File: config.mk
export PLATFORM = asap7
export DESIGN_NAME = uart_tx_arbiter_flat
export DESIGN_NICKNAME = d
export VERILOG_FILES = /design/src/rtl/uart_tx_arbiter_if.sv /design/src/rtl/uart_tx_arbiter.sv /design/src/flat_wrapper.sv
export SDC_FILE = /design/constraint.sdc
export NUM_CORES = 1
export LEC_CHECK = 0
export ABC_AREA = 1
export BUFFER_PORTS_ARGS = -buffer_cell BUFx4_ASAP7_75t_R
export CORE_ASPECT_RATIO = 1.75
export CORE_MARGIN = 1
export CORE_UTILIZATION = 45
export CORNER = WC
export CTS_CLUSTER_DIAMETER = 25
export DETAILED_ROUTE_END_ITERATION = 8
export HOLD_SLACK_MARGIN = 2.0
export PLACE_DENSITY = 0.75
export SLEW_MARGIN = 25
export SYNTH_ARGS = -nofsm -noshare
export SYNTH_HDL_FRONTEND = slang
export SYNTH_SLANG_ARGS = --single-unit
export TNS_END_PERCENT = 30
File: constraint.sdc
# times in ps, capacitances in fF
create_clock -name clk -period 570 [get_ports clk]
set_input_delay 57 -clock clk [delete_from_list [all_inputs] [get_ports clk]]
set_output_delay 57 -clock clk [all_outputs]
set_load 2 [all_outputs]
File: src/rtl/uart_tx_arbiter_if.sv
// Bundle between two UART requesters, the arbiter and the UART transmitter.
// Handshake: reqN is a level request held until doneN is seen; grantN marks
// ownership of the transmitter; tx_start is a one-cycle launch pulse and
// tx_active is high while the transmitter is sending.
interface uart_tx_arbiter_if;
  logic        req0;
  logic        req1;
  logic [63:0] data0;
  logic [63:0] data1;
  logic        grant0;
  logic        grant1;
  logic        done0;
  logic        done1;
  logic        timeout_err;
  logic [63:0] tx_array;
  logic        tx_start;
  logic        tx_active;

  modport master (
    output req0, req1, data0, data1, tx_active,
    input  grant0, grant1, done0, done1, timeout_err, tx_array, tx_start
  );

  modport slave (
    input  req0, req1, data0, data1, tx_active,
    output grant0, grant1, done0, done1, timeout_err, tx_array, tx_start
  );
endinterface

File: src/rtl/uart_tx_arbiter.sv
// Round-robin arbiter granting one of two requesters an 8-byte UART transfer.
// Optional watchdog on the transmitter handshake: define UART_TX_ARB_TIMEOUT_EN.
// state_o exposes the FSM state for debug.
module uart_tx_arbiter #(
  parameter int ACT_TIMEOUT  = 16,
  parameter int BUSY_TIMEOUT = 69504
) (
  input  logic               clk,
  input  logic               rst_n,
  uart_tx_arbiter_if.slave   bus,
  output logic [2:0]         state_o
);

  typedef enum logic [2:0] {
    IDLE     = 3'd0,
    LAUNCH   = 3'd1,
    WAIT_ACT = 3'd2,
    BUSY     = 3'd3,
    DONE     = 3'd4
  } state_t;

  state_t      state_q, state_d;
  logic [1:0]  rst_sync_q;
  logic        run_ok;
  logic        pick;
  logic        finish;
  logic        winner_q, winner_d;   // 0: requester 0, 1: requester 1
  logic        last_q, last_d;       // requester served most recently
  logic        grant0_q, grant0_d;
  logic        grant1_q, grant1_d;
  logic        done0_q, done0_d;
  logic        done1_q, done1_d;
  logic        tx_start_q, tx_start_d;
  logic [63:0] tx_array_q, tx_array_d;
  logic        act_expire;
  logic        busy_expire;

  // Reset release is synchronised so requests are only sampled once it settles.
  always_ff @(posedge clk or negedge rst_n) begin
    if (!rst_n) rst_sync_q <= 2'b00;
    else        rst_sync_q <= {rst_sync_q[0], 1'b1};
  end

  assign run_ok = rst_sync_q[1];

  // With both requesting the one not served last wins; otherwise the single requester.
  assign pick = (bus.req0 && bus.req1) ? ~last_q : bus.req1;

  // FSM and output registers.
  always_ff @(posedge clk or negedge rst_n) begin
    if (!rst_n) begin
      state_q    <= IDLE;
      winner_q   <= 1'b0;
      last_q     <= 1'b1;
      grant0_q   <= 1'b0;
      grant1_q   <= 1'b0;
      done0_q    <= 1'b0;
      done1_q    <= 1'b0;
      tx_start_q <= 1'b0;
      tx_array_q <= '0;
    end else begin
      state_q    <= state_d;
      winner_q   <= winner_d;
      last_q     <= last_d;
      grant0_q   <= grant0_d;
      grant1_q   <= grant1_d;
      done0_q    <= done0_d;
      done1_q    <= done1_d;
      tx_start_q <= tx_start_d;
      tx_array_q <= tx_array_d;
    end
  end

  // Next-state and registered-output logic.
  always_comb begin
    state_d    = state_q;
    winner_d   = winner_q;
    last_d     = last_q;
    grant0_d   = grant0_q;
    grant1_d   = grant1_q;
    done0_d    = 1'b0;
    done1_d    = 1'b0;
    tx_start_d = 1'b0;
    tx_array_d = tx_array_q;
    finish     = 1'b0;
    unique case (state_q)
      IDLE: begin
        if (run_ok && (bus.req0 || bus.req1)) begin
          winner_d   = pick;
          tx_array_d = pick ? bus.data1 : bus.data0;
          grant0_d   = ~pick;
          grant1_d   = pick;
          state_d    = LAUNCH;
        end
      end
      // First LAUNCH cycle arms the pulse, second cycle carries it.
      LAUNCH: begin
        if (!tx_start_q) tx_start_d = 1'b1;
        else             state_d    = WAIT_ACT;
      end
      WAIT_ACT: begin
        if (bus.tx_active) state_d = BUSY;
        else if (act_expire) finish = 1'b1;
      end
      BUSY: begin
        if (!bus.tx_active || busy_expire) finish = 1'b1;
      end
      DONE: begin
        last_d  = winner_q;
        state_d = IDLE;
      end
      default: state_d = IDLE;
    endcase
    if (finish) begin
      state_d  = DONE;
      done0_d  = ~winner_q;
      done1_d  = winner_q;
      grant0_d = 1'b0;
      grant1_d = 1'b0;
    end
  end

`ifdef UART_TX_ARB_TIMEOUT_EN
  localparam int CNT_MAX = (ACT_TIMEOUT > BUSY_TIMEOUT) ? ACT_TIMEOUT : BUSY_TIMEOUT;
  localparam int CNT_W   = $clog2(CNT_MAX + 1);

  logic [CNT_W-1:0] cnt_q, cnt_d;
  logic             tout_q, tout_d;

  // The tx_start cycle counts toward the activity window, so the done pulse
  // lands ACT_TIMEOUT cycles after tx_start.
  assign act_expire  = (cnt_q == CNT_W'(ACT_TIMEOUT - 2));
  assign busy_expire = (cnt_q == CNT_W'(BUSY_TIMEOUT - 1));

  // Per-state cycle counter, cleared whenever a state is entered.
  always_comb begin
    cnt_d = cnt_q + 1'b1;
    if (state_d != state_q || state_q == IDLE) cnt_d = '0;
    tout_d = (state_q == WAIT_ACT && !bus.tx_active && act_expire) ||
             (state_q == BUSY && bus.tx_active && busy_expire);
  end

  // Watchdog registers.
  always_ff @(posedge clk or negedge rst_n) begin
    if (!rst_n) begin
      cnt_q  <= '0;
      tout_q <= 1'b0;
    end else begin
      cnt_q  <= cnt_d;
      tout_q <= tout_d;
    end
  end

  assign bus.timeout_err = tout_q;
`else
  assign act_expire      = 1'b0;
  assign busy_expire     = 1'b0;
  assign bus.timeout_err = 1'b0;
`endif

  assign bus.grant0   = grant0_q;
  assign bus.grant1   = grant1_q;
  assign bus.done0    = done0_q;
  assign bus.done1    = done1_q;
  assign bus.tx_start = tx_start_q;
  assign bus.tx_array = tx_array_q;
  assign state_o      = state_q;

endmodule

File: src/flat_wrapper.sv
// flat-port wrapper written by rule: the top's interface ports become plain ports
module uart_tx_arbiter_flat 
#(
  parameter int ACT_TIMEOUT  = 16,
  parameter int BUSY_TIMEOUT = 69504
)
  (clk, rst_n, state_o, bus_req0, bus_req1, bus_data0, bus_data1, bus_tx_active, bus_grant0, bus_grant1, bus_done0, bus_done1, bus_timeout_err, bus_tx_array, bus_tx_start);
  uart_tx_arbiter_if bus_i ();
  input  logic clk;
  input  logic rst_n;
  output logic [2:0] state_o;
  input wire logic [$bits(bus_i.req0)-1:0] bus_req0;
  input wire logic [$bits(bus_i.req1)-1:0] bus_req1;
  input wire logic [$bits(bus_i.data0)-1:0] bus_data0;
  input wire logic [$bits(bus_i.data1)-1:0] bus_data1;
  input wire logic [$bits(bus_i.tx_active)-1:0] bus_tx_active;
  output wire logic [$bits(bus_i.grant0)-1:0] bus_grant0;
  output wire logic [$bits(bus_i.grant1)-1:0] bus_grant1;
  output wire logic [$bits(bus_i.done0)-1:0] bus_done0;
  output wire logic [$bits(bus_i.done1)-1:0] bus_done1;
  output wire logic [$bits(bus_i.timeout_err)-1:0] bus_timeout_err;
  output wire logic [$bits(bus_i.tx_array)-1:0] bus_tx_array;
  output wire logic [$bits(bus_i.tx_start)-1:0] bus_tx_start;
  assign bus_i.req0 = bus_req0;
  assign bus_i.req1 = bus_req1;
  assign bus_i.data0 = bus_data0;
  assign bus_i.data1 = bus_data1;
  assign bus_i.tx_active = bus_tx_active;
  assign bus_grant0 = bus_i.grant0;
  assign bus_grant1 = bus_i.grant1;
  assign bus_done0 = bus_i.done0;
  assign bus_done1 = bus_i.done1;
  assign bus_timeout_err = bus_i.timeout_err;
  assign bus_tx_array = bus_i.tx_array;
  assign bus_tx_start = bus_i.tx_start;
  uart_tx_arbiter #(.ACT_TIMEOUT(ACT_TIMEOUT), .BUSY_TIMEOUT(BUSY_TIMEOUT)) u_core (.clk(clk), .rst_n(rst_n), .bus(bus_i), .state_o(state_o));
endmodule
==> results.cfg, run 1 <==
[global_routing]
grt_pass1_vias = 5008
grtUsageTotal_pct = 10.0
grt_remaining_overflow = 0
grt_start_max_net_pins = 66
grt_pass1_wl_um = 2490

[clock_tree]
root_buffer = BUFx4
clock-sinks = 76
h-tree-depth = 3
numCtsBuffers = 9
hold_buffers = 3
path_clk_slew_ps = 38
cts_tree = done
ctsLongestPathBuffers = 2
cts_resized = 0
clock_latency_ps = 90
post-cts-setup-buffers = 0

[timing]
finalCriticalPeriod_ps = 510
period_share_pct = 89.5
tns_ps = 0
rsz0062_at_grt = no
finalHoldViolCount = 0
finClkSkew_ps = 6.45
setup_ws_ps = 59.6
tightest_slew_ps = 160
worst_slew_margin_rel_pct = 49.9
setup_viol = 0
maxSlewViolCount = 0
fmax_mhz = 1960

[floorplanning]
io_pins = 206
start_util_pct = 46.2
dieArea_um2 = 194
core-area_um2 = 137
die_y_um = 17.7
die_w_um = 11.0
rows = 57

[detailed_routing]
drt_pass1_iterations = 4
wl_per_cell_um = 1.89
vias = 5075
routed_wl_um = 1630
avgViaCountPerCell = 5.89
ant_nets = 0
drt_iter0_drc = 70
post-route-drc-count = 0

[yosys]
netlist_instances = 419
yosysWarningCount = 1
ys_seq_elements = 76
synth_area_leader_cell = DFFASRHQNx1
synth_top_area_share_pct = 45.5
avgSynthCellArea_um2 = 0.151
synth_seq_area_share_pct = 45.5
synth_cell_types = 26
synth_area_um2 = 63.4
synthTopCellsByArea = DFFASRHQNx1 45%, OAI22x1 15%, OAI21x1 12%, NOR2x1 9.9%, INVx1 5.3%

[worst_hold_path]
hp-class = input pin to flop
min_from = bus_data1[56]
worstHoldPathCells = 3

[final_layout]
drive_above_1_share_pct = 39.5
layout_common_cells = 213 x BUFx4, 77 x INVx1, 77 x TIEHIx1
nets = 875
layout_commonest_cell = BUFx4
final_core_util_pct = 68.7
antennaDiodeCount = 0
area_growth_syn_to_layout_pct = 48.7

[placement]
portBuffers = 204
dpl.hpwl_um = 1270
gp_congestion = 0.547
place_ws_ps = 87.5

[worst_setup_path]
cp.required_ps = 634
crit_arrival_ps = 575
critical_path_class = flop to flop
cp-startpoint = u_core.state_o[2]
end_kind = flop
worst_setup_path_start_kind = flop
timing.rr.start = u_core.state_o[2]
critical_path.max_fanout = 32
r2r_cells = 7

[job]
timing.max_cap.violations = 0

[outcome]
outcome = complete, no violations

[pwr]
power_uw = 718
power_leakage_uw = 0.957
power_density_nw_per_um2 = 7630
vdd_drop_max_mv = 2.13
==> cell families after synthesis <==
family | after synthesis | share of synthesized area [%]
AO/OA/AOI/OAI | 138 | 28.3
other | 2 | 0.138
flip-flops | 76 | 45.5
AND/OR/NAND/NOR | 91 | 13.5
buffers and inverters | 112 | 12.5
==> power breakdown <==
part           switching [uW]  internal, uW
Combinational             187           194
Clock                    42.2          39.2
Sequential               46.1           209
Total                     276           442
==> routing by layer <==
| metal | wire (um) | global-route usage (%) |
|---|---|---|
| M2 | 451 | 17.7 |
| M3 | 855 | 21.1 |
| M4 | 132 | 2.84 |
| M5 | 191 | 7.58 |
| M6 | 0 | 0 |
| M7 | 0 | 0 |
==> worst paths after layout <==
path / end / slack [ps]
worst max-delay path: u_core.bus.tx_array[10] / 60
worst min-delay path: u_core.bus.tx_array[56] / 5
worst max register to register: u_core.bus.tx_array[10] / 60
worst min register to register: u_core.rst_sync_q[1] / 69
max in group asynchronous: u_core.bus.tx_array[40] / 418
min in group asynchronous: u_core.bus.tx_array[3] / 15
==> metrics by stage <==
step,cell area (um2),std cells,hold slack [ps]
finish,94.2,861,4.82
CTS,89.7,812,2.14
global placement,87.7,793,67.6
detailed placement,87.7,793,69.4
floorplan,66.7,495,14.2
global route,94.2,861,2.04
==> registers in the layout, indices dropped and copies added, names as in the netlist <==
name,flops
u_core.rst_sync_q,2
u_core.bus.done1,1
u_core.last_q,1
u_core.bus.tx_array,64
u_core.bus.grant0,1
u_core.bus.tx_start,1
u_core.bus.grant1,1
u_core.state_o,3
u_core.bus.done0,1
u_core.winner_q,1
==> critical path, stage by stage (launching register included) <==
cell and delay, ps:
DFFASRHQNx1 140, NAND2x2 39, NOR2x2 22, AND2x4 87, BUFx5 96, OAI21x1 30, OAI22x1 24, BUFx2 34
==> cell usage after synthesis <==
master and count:
BUFx3 2, AOI211x1 1, OAI22x1 65, DFFASRHQNx1 76, INVx3 1, NOR3x1 2, AND3x1 1, AND2x2 2
NOR2x2 1, BUFx6f 7, BUFx12f 8, TIELOx1 1, NOR2x1 72, NAND2x2 1, BUFx2 14, OAI21x1 66
OR3x1 1, AOI21x1 1, OA21x2 3, INVx2 3, AND2x4 1, NAND3x1 4, INVx1 77, TIEHIx1 1
AO21x1 2, NAND2x1 6
==> cell type report <==
cell class / count / area, um2
fill: 739 / 42.9
multi-input combinational: 229 / 26.5
sequential: 76 / 28.8
clock buffer: 13 / 1.52
timing repair buffer: 267 / 26.8
tap: 114 / 3.32
tie: 78 / 3.41
clock inverter: 3 / 0.233
inverter: 81 / 3.65
(Power assumes the default switching activity.)
==> inputs of run 2 (changes only) <==
--- a/config.mk
+++ b/config.mk
@@ -6,15 +6,15 @@
 export NUM_CORES = 1
 export LEC_CHECK = 0
 export ABC_AREA = 1
-export BUFFER_PORTS_ARGS = -buffer_cell BUFx4_ASAP7_75t_R
 export CORE_ASPECT_RATIO = 1.75
 export CORE_MARGIN = 1
 export CORE_UTILIZATION = 45
 export CORNER = WC
 export CTS_CLUSTER_DIAMETER = 25
 export DETAILED_ROUTE_END_ITERATION = 8
+export DONT_BUFFER_PORTS = 1
 export HOLD_SLACK_MARGIN = 2.0
-export PLACE_DENSITY = 0.75
+export PLACE_DENSITY = 0.62
 export SLEW_MARGIN = 25
 export SYNTH_ARGS = -nofsm -noshare
 export SYNTH_HDL_FRONTEND = slang
==> run 2 against run 1 <==
- via count increased by 2.5%
- non-clock buffer count increased by 6
- cell count increased by 0.58%
- clock-buffer cell count decreased by 2
==> results.cfg, run 2 (synthesized netlist as in run 1, its figures left out) <==
[outcome]
outcome = complete, no violations

[detailed_routing]
post-route-drc-count = 0
routed_wl_um = 1580
wl_per_cell_um = 1.83
avgViaCountPerCell = 6.01
drt_pass1_iterations = 4
drt_iter0_drc = 126
ant_nets = 0
vias = 5203
m3RoutedLength_um = 818
drt-m2-wl_um = 468
wl_m4_um = 154

[placement]
gp_congestion = 0.535
place_ws_ps = 99.9
dpl.hpwl_um = 1050
portBuffers = 0
dp_cells = 588
placed_area_um2 = 66.8

[clock_tree]
ctsLongestPathBuffers = 2
h-tree-depth = 3
clock-sinks = 76
path_clk_slew_ps = 34
cts_tree = done
numCtsBuffers = 9
clock_latency_ps = 91
post-cts-setup-buffers = 0
root_buffer = BUFx4

[global_routing]
grt_pass1_vias = 4659
grt_start_max_net_pins = 77
grtUsageTotal_pct = 9.15
grt_remaining_overflow = 0
grt_pass1_wl_um = 2280

[timing]
finClkSkew_ps = 6.25
rsz0062_at_grt = no
setup_viol = 0
finalCriticalPeriod_ps = 519
worst_slew_margin_rel_pct = 48.5
period_share_pct = 91.1
tns_ps = 0
fmax_mhz = 1930
setup_ws_ps = 50.7
maxSlewViolCount = 0
finalHoldViolCount = 0
tightest_slew_ps = 165

[final_layout]
final_cell_count_no_fill = 866
layout_common_cells = 262 x BUFx2, 77 x INVx1, 77 x TIEHIx1
drive_above_1_share_pct = 39.9
area_growth_syn_to_layout_pct = 39.1
largest_reg_flops = 64
nets = 881
layout_commonest_cell = BUFx2
design_area_um2 = 88.2
antennaDiodeCount = 0

[floorplanning]
core-area_um2 = 137
dieArea_um2 = 194
rows = 57
io_pins = 206
start_util_pct = 46.2
die_w_um = 11.0
die_y_um = 17.7

[worst_setup_path]
timing.rr.start = u_core.state_o[2]
r2r_cells = 8
crit_path_end = u_core.bus.tx_array[58]
worst_setup_path_start_kind = flop
crit_arrival_ps = 584
cp-startpoint = u_core.state_o[2]
cp.required_ps = 635
r2r_slack_ps = 51
critical_path.max_fanout = 24
end_kind = flop
reg2reg_to = u_core.bus.tx_array[58]
critical_path_class = flop to flop

[pwr]
power_leakage_uw = 0.819
vdd_drop_max_mv = 2.41
power_density_nw_per_um2 = 7630

[worst_hold_path]
hp-class = input pin to flop

[job]
timing.max_cap.violations = 0
[run 2: cell count changes in the layout (fill, tap and decap cells not counted), sizes merged]
cell  before  now
INV       84   85
BUF      280  284
[run 2: power by group]
group	switching, uW	internal, uW	leakage (uW)
sequential	46.0	209	0.178
clock	42.2	33.7	0.0257
combinational	189	152	0.615
total	277	394	0.819
[run 2: worst min-delay path by stage]
stage                   from                 to  slack (ps)  depth (start not counted)
6_report       bus_tx_active  u_core.state_o[0]           5                          4
5_1_grt        bus_tx_active  u_core.state_o[0]           2                          4
4_1_cts        bus_tx_active  u_core.state_o[2]         -36                          1
3_5_place_dp           rst_n      u_core.last_q          31                          0
3_3_place_gp           rst_n      u_core.last_q          30                          0
2_1_floorplan          rst_n      u_core.last_q          14                          0
[run 2: routing by layer]
layer,GRT usage (%),part of all wire [%],vias up
M7,0,0,-
M6,0,0,0
M5,7.29,9.0,2
M4,3.21,9.7,140
M3,18.0,52,389
M2,16.8,30,2735
M1,-,-,1937
[run 2: stage by stage]
stage / hold slack [ps] / power, uW / utilization [%]
detailed placement: 30.9 / 502 / 48.7
floorplan: 14.2 / 492 / -
global placement: 30.5 / 497 / 48.7
global route: 2.24 / 699 / 64.3
finish: 4.60 / 672 / 64.3
CTS: -36.4 / 630 / 56.4
[run 2: area by class of cell]
cell class | instances | area [um2]
fill | 645 | 49.0
sequential | 76 | 28.8
multi-input combinational | 229 | 26.5
timing repair buffer | 273 | 20.9
inverter | 81 | 3.65
tie | 78 | 3.41
tap | 114 | 3.32
clock buffer | 11 | 1.27
clock inverter | 4 | 0.292
[run 2: what timing repair did]
item                                    CTS  global route
hold endpoints to repair                146            70
hold buffers                            122           139
endpoints found under the setup margin    0             0
[run 2: worst max-delay path, stage by stage (launching register included)]
cell	delay, ps
DFFASRHQNx1	140
NAND2x2	39
NOR2x2	22
AND2x4	74
BUFx2	92
OAI21x1	31
BUFx2	36
OAI22x1	19
BUFx2	34
==> inputs of run 3 (changes only) <==
--- a/config.mk
+++ b/config.mk
@@ -14,7 +14,7 @@
 export DETAILED_ROUTE_END_ITERATION = 8
 export DONT_BUFFER_PORTS = 1
 export HOLD_SLACK_MARGIN = 2.0
-export PLACE_DENSITY = 0.62
+export PLACE_DENSITY = 0.64
 export SLEW_MARGIN = 25
 export SYNTH_ARGS = -nofsm -noshare
 export SYNTH_HDL_FRONTEND = slang
==> constraint.sdc (replaced) <==
# times in ps, capacitances in fF
create_clock -name clk -period 450 [get_ports clk]
set_input_delay 45 -clock clk [delete_from_list [all_inputs] [get_ports clk]]
set_output_delay 45 -clock clk [all_outputs]
set_load 2 [all_outputs]
==> run 3 against run 2 <==
- sequential share of layout area decreased by 0.11 points
- flip-flop and latch count unchanged
- non-clock buffer count increased by 7
- clock-buffer cell count increased by 1
- critical path type unchanged
==> results.cfg, run 3 (synthesized netlist as in run 1, its figures left out) <==
[outcome]
outcome = complete, no violations

[pwr]
swShare_pct = 41.5
p_int_uw = 497
vdd_drop_max_mv = 2.73
power_density_nw_per_um2 = 9620
combPwrFrac_pct = 51.0
p_sw_uw = 353
clockPowerShare_pct = 11.2
power_leakage_uw = 0.827
seqPwrFrac_pct = 37.8

[timing]
fmax_mhz = 2260
whs_ps = 4.61
finClkSkew_ps = 6.60
finalHoldViolCount = 0
maxSlewViolCount = 0
finalCriticalPeriod_ps = 442
tightest_slew_ps = 262
setup_viol = 0
worst_slew_margin_rel_pct = 18.1
period_share_pct = 98.3

[detailed_routing]
post-route-drc-count = 0
drt_iter0_drc = 95
routed_wl_um = 1610
vias = 5180
ant_nets = 0
wl_per_cell_um = 1.84
avgViaCountPerCell = 5.93
drt_pass1_iterations = 4

[final_layout]
antennaDiodeCount = 0
nets = 888
drive_above_1_share_pct = 40.4
layout_commonest_cell = BUFx2
largest_reg_flops = 64
area_growth_syn_to_layout_pct = 39.6
layout_common_cells = 270 x BUFx2, 77 x INVx1, 77 x TIEHIx1
final_core_util_pct = 64.5

[global_routing]
grt_remaining_overflow = 0
grt_pass1_wl_um = 2320
grt_pass1_vias = 4699
grtUsageTotal_pct = 9.35
grt_start_max_net_pins = 66

[clock_tree]
path_clk_slew_ps = 35
numCtsBuffers = 9
post-cts-setup-buffers = 0
clock_latency_ps = 92
clock-sinks = 76
ctsLongestPathBuffers = 2
h-tree-depth = 3
root_buffer = BUFx4
cts_tree = done

[worst_setup_path]
cp_slowest_cell = DFFASRHQNx1
path_cells = OA21x2 > BUFx6f > OAI21x1 > BUFx2 > OAI22x1 > BUFx2
end_kind = flop
critical_path.max_fanout = 65
critical_path_class = flop to flop
crit_arrival_ps = 506
cp.required_ps = 513
worst_setup_path_start_kind = flop
slowest_delay_ps = 97
worst_path_most_repeated_cell = BUFx2

[floorplanning]
dieArea_um2 = 194
io_pins = 206
core-area_um2 = 137
die_w_um = 11.0
die_y_um = 17.7
rows = 57
start_util_pct = 46.2

[placement]
portBuffers = 0
gp_congestion = 0.538
dpl.hpwl_um = 1070

[worst_hold_path]
hp-class = input pin to async pin

[job]
timing.max_cap.violations = 0
-- run 3: changes by cell type in the layout (fill, tap and decap cells not counted) --
| cell | before | now |
|---|---|---|
| BUFx8 | 3 | 1 |
| BUFx6f | 2 | 6 |
| BUFx5 | 5 | 2 |
| INVx3 | 5 | 2 |
| INVx5 | 0 | 1 |
| BUFx16f | 2 | 0 |
| INVx4 | 1 | 2 |
| BUFx10 | 0 | 2 |
| BUFx2 | 262 | 270 |
| BUFx3 | 1 | 2 |
-- run 3: power groups by stage --
stage	registers (uW)	logic, uW	clock network [uW]
2_1_floorplan	317	306	0
3_3_place_gp	323	312	0
3_5_place_dp	325	316	0
4_1_cts	321	384	96.8
5_1_grt	326	455	101
6_report	321	434	95.6
-- run 3: area by class of cell --
| class | instances | area [um2] |
|---|---|---|
| tie cells | 78 | 3.41 |
| clock buffers | 12 | 1.27 |
| flip-flops and latches | 76 | 28.8 |
| inverters | 81 | 3.65 |
| well taps | 114 | 3.32 |
| repair buffers | 280 | 21.2 |
| multi-input cells | 229 | 26.5 |
| clock inverters | 3 | 0.262 |
| fillers | 675 | 48.7 |
-- run 3: final timing paths --
check | startpoint | endpoint | slack (ps) | cells past startpoint
setup / recovery | u_core.last_q | u_core.bus.tx_array[35] | 8 | 6
hold / removal | rst_n | u_core.bus.tx_array[58] | 5 | 3
setup reg to reg | u_core.last_q | u_core.bus.tx_array[35] | 8 | 6
hold reg to reg | u_core.rst_sync_q[0] | u_core.rst_sync_q[1] | 67 | 1
max in group asynchronous | rst_n | u_core.state_o[2] | 286 | 4
min in group clk | bus_data1[54] | u_core.bus.tx_array[54] | 7 | 4
-- run 3: repair_timing --
action / 4_1_cts / 5_1_grt
endpoints found under the hold margin: 146 / 64
endpoints found under the setup margin: 0 / 1
hold buffers: 123 / 141
-- run 3: stage by stage --
| step | instances | total power, uW | area (um2) | setup TNS, ps | setup WS [ps] |
|---|---|---|---|---|---|
| 2_1_floorplan | 495 | 623 | 66.7 | 0 | 71.2 |
| 3_3_place_gp | 594 | 635 | 67.5 | 0 | 71.8 |
| 3_5_place_dp | 594 | 641 | 67.5 | 0 | 68.5 |
| 4_1_cts | 732 | 802 | 78.1 | 0 | 16.8 |
| 5_1_grt | 873 | 882 | 88.4 | -1.04 | -1.04 |
| 6_report | 873 | 850 | 88.4 | 0 | 7.76 |
-- run 3: worst max-delay path: cells and delay by family (launching register included) --
| family | cells | cell delay [ps] |
|---|---|---|
| flip-flops | 1 | 97 |
| AO/OA/AOI/OAI | 3 | 108 |
| buffers and inverters | 3 | 150 |
-- run 3: layer usage --
layer / up-vias / global-route usage [%] / routed length, um
M4: 134 / 3.31 / 149
M3: 367 / 19.3 / 837
M7: - / 0 / 0
M2: 2728 / 16.5 / 464
M1: 1951 / - / -
M6: 0 / 0 / 0
M5: 0 / 6.92 / 157
